==> config.mk <==
export PLATFORM = asap7
export DESIGN_NAME = sdhci_dat_xfer_ctrl
export DESIGN_NICKNAME = d
export VERILOG_FILES = /design/src/rtl/sdhci_dat_pkg.sv /design/src/rtl/sdhci_blk_counter.sv /design/src/rtl/sdhci_dat_xfer_ctrl.sv
export SDC_FILE = /design/constraint.sdc
export NUM_CORES = 1
export LEC_CHECK = 0
export BUFFER_PORTS_ARGS = -buffer_cell BUFx2_ASAP7_75t_R
export CAP_MARGIN = 15
export CORE_UTILIZATION = 58
export CORNER = TC
export CTS_CLUSTER_DIAMETER = 10
export CTS_CLUSTER_SIZE = 10
export DETAILED_ROUTE_END_ITERATION = 10
export HOLD_SLACK_MARGIN = 3.0
export PLACE_DENSITY = 0.81
export SLEW_MARGIN = 20
export SYNTH_ARGS = -nofsm -noshare
export SYNTH_HDL_FRONTEND = slang
export SYNTH_HIERARCHICAL = 1
export SYNTH_MINIMUM_KEEP_SIZE = 0
export SYNTH_SLANG_ARGS = --single-unit
export TNS_END_PERCENT = 5
==> constraint.sdc <==
# times in ps, capacitances in fF
create_clock -name clk_i -period 415 [get_ports clk_i]
set_input_delay 20.75 -clock clk_i [delete_from_list [all_inputs] [get_ports clk_i]]
set_output_delay 20.75 -clock clk_i [all_outputs]
set_load 1 [all_outputs]
==> src/rtl/sdhci_dat_pkg.sv <==
// sdhci_dat_pkg: shared types for the SDHCI DAT transfer sequencer
package sdhci_dat_pkg;
  localparam int DefBlkCntWidth = 16;
  typedef enum logic [2:0] {IDLE, RD_CARD, RD_HOST, WR_HOST, WR_CARD, CMD12_WAIT} xfer_state_e;
  typedef struct packed {
    logic read;
    logic multi;
    logic bce;
    logic acmd12;
  } xfer_mode_t;
endpackage

==> src/rtl/sdhci_blk_counter.sv <==
// sdhci_blk_counter: remaining-block counter with saturating decrement and infinite mode
module sdhci_blk_counter #(
  parameter int W = 16
) (
  input  logic         clk_i,
  input  logic         rst_ni,
  input  logic         clr_i,
  input  logic         load_i,
  input  logic [W-1:0] load_val_i,
  input  logic         load_inf_i,
  input  logic         dec_i,
  output logic [W-1:0] dec_val_o,
  output logic         last_o,
  output logic         more_o
);
  logic [W-1:0] r_rem;
  logic         r_inf;
  assign dec_val_o = r_rem == '0 ? '0 : r_rem - W'(1);
  assign last_o    = !r_inf && r_rem == W'(1);
  assign more_o    = r_inf || r_rem != '0;
  always_ff @(posedge clk_i or negedge rst_ni) begin
    if (!rst_ni) begin
      r_rem <= '0;
      r_inf <= 1'b0;
    end else if (clr_i) begin
      r_rem <= '0;
      r_inf <= 1'b0;
    end else if (load_i) begin
      r_rem <= load_val_i;
      r_inf <= load_inf_i;
    end else if (dec_i && !r_inf) begin
      r_rem <= dec_val_o;
    end
  end
endmodule

==> src/rtl/sdhci_dat_xfer_ctrl.sv <==
// sdhci_dat_xfer_ctrl: per-transfer DAT sequencer handing buffer ownership between host port and DAT engine
module sdhci_dat_xfer_ctrl
  import sdhci_dat_pkg::*;
#(
  parameter int BlkCntWidth = DefBlkCntWidth
) (
  input  logic                   clk_i,
  input  logic                   rst_ni,
  input  logic                   soft_rst_i,
  input  logic                   start_i,
  input  logic                   read_i,
  input  logic                   multi_block_i,
  input  logic                   block_count_enable_i,
  input  logic                   auto_cmd12_enable_i,
  input  logic [BlkCntWidth-1:0] block_count_i,
  input  logic                   dat_block_done_i,
  input  logic                   dat_error_i,
  input  logic                   host_block_done_i,
  input  logic                   auto_cmd12_done_i,
  output logic                   dat_start_o,
  output logic                   auto_cmd12_req_o,
  output logic                   read_transfer_active_o,
  output logic                   write_transfer_active_o,
  output logic                   buffer_read_enable_o,
  output logic                   buffer_write_enable_o,
  output logic                   block_count_de_o,
  output logic [BlkCntWidth-1:0] block_count_d_o,
  output logic                   xfer_error_o
);
  xfer_state_e            r_state, w_state_nxt;
  xfer_mode_t             r_mode, w_mode_in, w_mode_nxt;
  logic                   r_pend, w_pend_nxt, w_accept, w_wb, w_ac, w_load_inf, w_last, w_more, w_dec;
  logic                   w_dat_start, w_req, w_de, w_err;
  logic [BlkCntWidth-1:0] w_load_val, w_dec_val;
  assign w_mode_in  = '{read: read_i, multi: multi_block_i, bce: block_count_enable_i, acmd12: auto_cmd12_enable_i};
  assign w_accept   = r_state == IDLE && start_i && !(multi_block_i && block_count_enable_i && block_count_i == '0);
  assign w_mode_nxt = w_accept ? w_mode_in : r_mode;
  assign w_wb       = r_mode.multi && r_mode.bce;
  assign w_ac       = r_mode.multi && r_mode.acmd12;
  assign w_load_val = !multi_block_i ? BlkCntWidth'(1) : block_count_enable_i ? block_count_i : '0;
  assign w_load_inf = multi_block_i && !block_count_enable_i;
  sdhci_blk_counter #(.W(BlkCntWidth)) u_cnt (
    .clk_i      (clk_i),
    .rst_ni     (rst_ni),
    .clr_i      (soft_rst_i),
    .load_i     (w_accept),
    .load_val_i (w_load_val),
    .load_inf_i (w_load_inf),
    .dec_i      (w_dec),
    .dec_val_o  (w_dec_val),
    .last_o     (w_last),
    .more_o     (w_more)
  );
  // r_pend tracks an issued Auto CMD12 whose response has not yet arrived
  always_comb begin
    w_state_nxt = r_state;
    w_pend_nxt  = r_pend && !auto_cmd12_done_i;
    w_dat_start = 1'b0;
    w_req       = 1'b0;
    w_de        = 1'b0;
    w_err       = 1'b0;
    w_dec       = 1'b0;
    if (r_state == IDLE) begin
      w_pend_nxt = 1'b0;
      if (w_accept) begin
        w_state_nxt = read_i ? RD_CARD : WR_HOST;
        w_dat_start = read_i;
      end
    end else if (dat_error_i) begin
      w_state_nxt = IDLE;
      w_pend_nxt  = 1'b0;
      w_err       = 1'b1;
    end else begin
      case (r_state)
        RD_CARD, WR_CARD: if (dat_block_done_i) begin
          w_dec       = 1'b1;
          w_de        = w_wb;
          w_req       = w_ac && w_last;
          w_pend_nxt  = w_req;
          w_state_nxt = r_state == RD_CARD ? RD_HOST : !w_last ? WR_HOST : w_ac ? CMD12_WAIT : IDLE;
        end
        RD_HOST: if (host_block_done_i) begin
          w_dat_start = w_more;
          w_state_nxt = w_more ? RD_CARD : w_pend_nxt ? CMD12_WAIT : IDLE;
        end
        WR_HOST: if (host_block_done_i) begin
          w_dat_start = 1'b1;
          w_state_nxt = WR_CARD;
        end
        CMD12_WAIT: if (auto_cmd12_done_i) w_state_nxt = IDLE;
        default: w_state_nxt = IDLE;
      endcase
    end
  end
  always_ff @(posedge clk_i or negedge rst_ni) begin
    if (!rst_ni) begin
      r_state <= IDLE;
      {r_mode, r_pend, dat_start_o, auto_cmd12_req_o, xfer_error_o, block_count_de_o, block_count_d_o} <= '0;
      {read_transfer_active_o, write_transfer_active_o, buffer_read_enable_o, buffer_write_enable_o} <= '0;
    end else if (soft_rst_i) begin
      r_state <= IDLE;
      {r_mode, r_pend, dat_start_o, auto_cmd12_req_o, xfer_error_o, block_count_de_o, block_count_d_o} <= '0;
      {read_transfer_active_o, write_transfer_active_o, buffer_read_enable_o, buffer_write_enable_o} <= '0;
    end else begin
      r_state                 <= w_state_nxt;
      r_mode                  <= w_mode_nxt;
      r_pend                  <= w_pend_nxt;
      dat_start_o             <= w_dat_start;
      auto_cmd12_req_o        <= w_req;
      xfer_error_o            <= w_err;
      block_count_de_o        <= w_de;
      block_count_d_o         <= w_de ? w_dec_val : block_count_d_o;
      read_transfer_active_o  <= w_state_nxt != IDLE && w_mode_nxt.read;
      write_transfer_active_o <= w_state_nxt != IDLE && !w_mode_nxt.read;
      buffer_read_enable_o    <= w_state_nxt == RD_HOST;
      buffer_write_enable_o   <= w_state_nxt == WR_HOST;
    end
  end
endmodule

==> results.md <==
Synthesis:
- The post-synthesis register bit count is 49.
- For this run, the register share of the synthesized area comes to 0.426.
- Yosys printed 33 warnings.
- The netlist uses 37 different library cells.
- The cell count after synthesis came out at roughly 320.
- The combined area of all synthesized cells is between 40 and 50 um2.
- A synthesized cell averages between 0.1 and 0.15 um2.

Die:
- The die is around 11 um wide.
- The floorplan step defined a die boundary enclosing around 110 um2.
- The floorplan has 31 rows.
- The number of I/O pins is 52.
- For this configuration, the core starts out at a cell density of 0.603.
- The placeable core region is a little over 70 um2.
- In this run the vertical extent of the chip is ~11 um.

Route:
- The routed layout has roughly 3500 vias.
- The M2 wire length is between 300 and 400 um.
- The overall routed net length is 905 um.
- Detailed routing placed a total of about 450 um of wire on M3.
- The first detailed-routing pass ran for 4 iterations.
- The first routing iteration left 62 violations.
- The number of remaining DRC errors is 0.
- The routed length per instance is roughly 1.8 um.
- Detailed routing placed a total of 126 um of wire on M4.
- In this run the remaining antenna-violating nets after routing total 0.
- The detailed-route vias per instance is 7.08.

STA:
- The time the worst path needs with I/O delays and setup is between 300 and 400 ps.
- Setup violations remaining at the end of the flow were counted as 0.
- On the final layout, the worst hold slack is approximately 2.8 ps.
- The max-slew violation count is 0.
- Setup repair after global routing left no endpoint under its margin.
- For the pin with the worst max-slew slack, the measured transition is roughly 210 ps.
- In this run the tightest slew margin relative to its limit is 0.346.
- Setup total negative slack on the finished layout was measured at 0 ps.
- The number of hold violations in the final report is 0.
- Based on the critical path, the design can be clocked at up to ~2.7 GHz.
- The share of the clock period used by the worst path after layout is 0.892.
- Across the routed clock network, the largest skew measured is between 7 and 8 ps.

Worst setup path:
- The worst setup path is captured at a register.
- Of all nets on the critical path, the largest fanout is 6.
- The arrival time at the worst endpoint is slightly above 400 ps.
- STA classifies the critical path startpoint as a register.
- The data required time at the worst endpoint is ~460 ps.
- The path depth of the worst reg2reg path is 9.
- The setup path with the least slack is of type register to register.

Global route:
- Entering global routing, the biggest net connects 50 pins.
- The first global-routing pass estimated between 1000 and 1500 um of wire.
- Summed over all layers, the global routing overflow is 0.
- The number of global-route vias before repair is approximately 3000.
- The global-route usage over all layers is 0.0981.

Clocking:
- The H-tree was split into 2 levels.
- Post-CTS repair changed the size of 0 cells.
- The TritonCTS sink count is a little under 50.
- The number of CTS-inserted buffers is 5.
- The later pin in the worst-skew pair is clocked with a latency of about 59 ps.
- The tree is rooted in a BUFx2_ASAP7_75t_R.
- The clock-pin slew of the registers on the worst-case setup and hold paths is slightly below 50 ps.
- Counting along the longest clock path gives a buffer depth of 2.
- The CTS tree is built.

Status:
- The flow ran to the end, and the final reports show no timing, DRC or antenna violations.

Placed design:
- In this run the tool buffered the top-level ports with just over 50 buffer cells.
- The routability congestion estimate from global placement is roughly 0.56.
- The estimated wirelength of the detail-placed design is about 680 um.

Pwr:
- Power spread over the standard cell area amounts to ~5400 nW/um2.
- The leakage component of the power is roughly 36 nW.
- Across the VDD grid, the largest voltage drop is roughly 1.9 mV.

Layout:
- The layout overhead on the synthesized area is 18.8%.
- The multi-input combinational cells in the finished layout cover a total of ~21 um2.
- The area used by sequential logic in the layout is 18.6 um2.
- The diode insertion count for antenna repair is 0.
- The number of nets in the finished design is around 460.
- Fill cells in the final layout number ~390.
- The fraction of layout instances using a drive strength above 1 is 0.318.

Worst hold path:
- The count of cells along the worst hold path is 4.
- The class of the tightest hold or removal check is primary input to register.

Run:
- The total of max-cap violations is 0.
-- cell type report --
class / count / share of cell area
sequential: 49 / 0.359
multi-input combinational: 198 / 0.407
inverter: 55 / 0.0467
timing repair buffer: 69 / 0.0979
tie: 49 / 0.0414
tap: 62 / 0.0349
clock buffer: 6 / 0.0104
clock inverter: 2 / 0.00310
-- through the flow --
stage                     cells  total power, W  setup slack [ps]   util  instance area (um2)
final                       490        0.000282              44.9  0.716                 51.8
after global routing        490        0.000290              34.4  0.716                 51.8
after global placement      467        0.000213              59.4  0.692                 50.0
after detailed placement    467        0.000213              57.5  0.692                 50.0
after floorplan             365        0.000195              74.8      -                 45.7
after CTS                   489        0.000281              50.4  0.715                 51.7
-- sequential cells by signal (all words and copies together) (netlist names) --
name                     count
auto_cmd12_req_o             1
block_count_d_o             16
block_count_de_o             1
buffer_read_enable_o         1
buffer_write_enable_o        1
dat_start_o                  1
r_mode                       4
r_pend                       1
r_state                      3
read_transfer_active_o       1
u_cnt/r_inf                  1
u_cnt/r_rem                 16
write_transfer_active_o      1
xfer_error_o                 1
-- metal layers --
layer / part of all wire / GRT usage / vias to the layer above
M1: - / - / 1290
M2: 0.34 / 0.229 / 1821
M3: 0.50 / 0.200 / 317
M5: 0.028 / 0.0229 / 0
M6: 0 / 0 / 0
M4: 0.14 / 0.0270 / 39
M7: 0 / 0 / -
-- worst max-delay path: stages (launching register included) --
cell                     delay, ps
DFFASRHQNx1_ASAP7_75t_R         86
AND4x1_ASAP7_75t_R              50
AND2x2_ASAP7_75t_R              34
AND4x1_ASAP7_75t_R              51
OAI21x1_ASAP7_75t_R             17
AND4x1_ASAP7_75t_R              21
AO21x1_ASAP7_75t_R              25
OA21x2_ASAP7_75t_R              27
NOR2x1_ASAP7_75t_R              15
AND3x1_ASAP7_75t_R              27
-- power by group --
part,internal (W),switching (W),total [W]
sequential,0.0000884,0.00000647,0.0000949
clock,0.0000227,0.0000457,0.0000684
combinational,0.0000528,0.0000657,0.000119
-- final timing paths --
path | startpoint | slack (ps) | endpoint
worst min-delay path | read_i | 3 | r_mode[3]$_DFF_PN0_
worst max register to register | u_cnt/r_rem[8]$_DFFE_PN0P_ | 45 | buffer_read_enable_o$_DFF_PN0_
worst max-delay path | u_cnt/r_rem[8]$_DFFE_PN0P_ | 45 | buffer_read_enable_o$_DFF_PN0_
min in group asynchronous | rst_ni | 13 | r_state[0]$_DFF_PN0_
max in group asynchronous | rst_ni | 356 | u_cnt/r_rem[7]$_DFFE_PN0P_
worst min register to register | block_count_d_o[4]$_DFFE_PN0P_ | 65 | block_count_d_o[4]$_DFFE_PN0P_
-- timing repair --
action | CTS | global route
setup buffers | 0 | 0
endpoints found under the setup margin | 0 | 0
endpoints found under the hold margin | 20 | 1
hold buffers | 14 | 1
-- cell families after synthesis --
family                    count (synthesis)  synth area share
buffers and inverters                    69            0.0883
DFF                                      49             0.426
and+or+nand+nor                         110             0.238
other                                     2           0.00201
AOI/OAI and AO/OA                        84             0.230
xor gates and xnor gates                  4            0.0151
-- synthesized netlist by cell type (all sizes together) --
master,number,area (um2)
OAI21,6,0.700
OR2,5,0.437
INV,55,2.42
OR5,1,0.117
DFFASRHQN,49,18.6
AND5,1,0.117
NAND3,1,0.160
NOR3,1,0.160
AOI211,1,0.175
AO22,18,2.51
OA211,7,0.816
AO221,1,0.146
OR4,8,0.816
TIEHI,2,0.0875
AOI21,6,0.700
BUF,14,1.43
AND3,25,2.19
AO32,9,1.05
AO222,7,1.22
NOR2,17,1.55
AND2,16,1.52
OR3,2,0.175
AND4,18,1.85
XNOR2,4,0.656
OAI22,1,0.146
OA21,8,0.816
AO21,20,1.75
NAND2,15,1.31
-- cell usage in the layout (no fill, tap or decap), types with 2 or more instances in the layout --
cell type,count
AO22x1_ASAP7_75t_R,8
OA21x2_ASAP7_75t_R,8
BUFx2_ASAP7_75t_R,71
AO21x1_ASAP7_75t_R,20
AO222x2_ASAP7_75t_R,7
BUFx3_ASAP7_75t_R,3
AO32x1_ASAP7_75t_R,9
DFFASRHQNx1_ASAP7_75t_R,49
AO22x2_ASAP7_75t_R,10
AND4x1_ASAP7_75t_R,17
OAI21x1_ASAP7_75t_R,6
OR4x1_ASAP7_75t_R,8
OA211x2_ASAP7_75t_R,7
NAND2x1_ASAP7_75t_R,15
AOI21x1_ASAP7_75t_R,6
OR3x1_ASAP7_75t_R,2
XNOR2x2_ASAP7_75t_R,3
AND2x4_ASAP7_75t_R,2
NOR2x1_ASAP7_75t_R,16
INVx1_ASAP7_75t_R,54
OR2x2_ASAP7_75t_R,5
AND3x1_ASAP7_75t_R,25
TIEHIx1_ASAP7_75t_R,49
AND2x2_ASAP7_75t_R,14
Power figures use the tool's default switching activity.
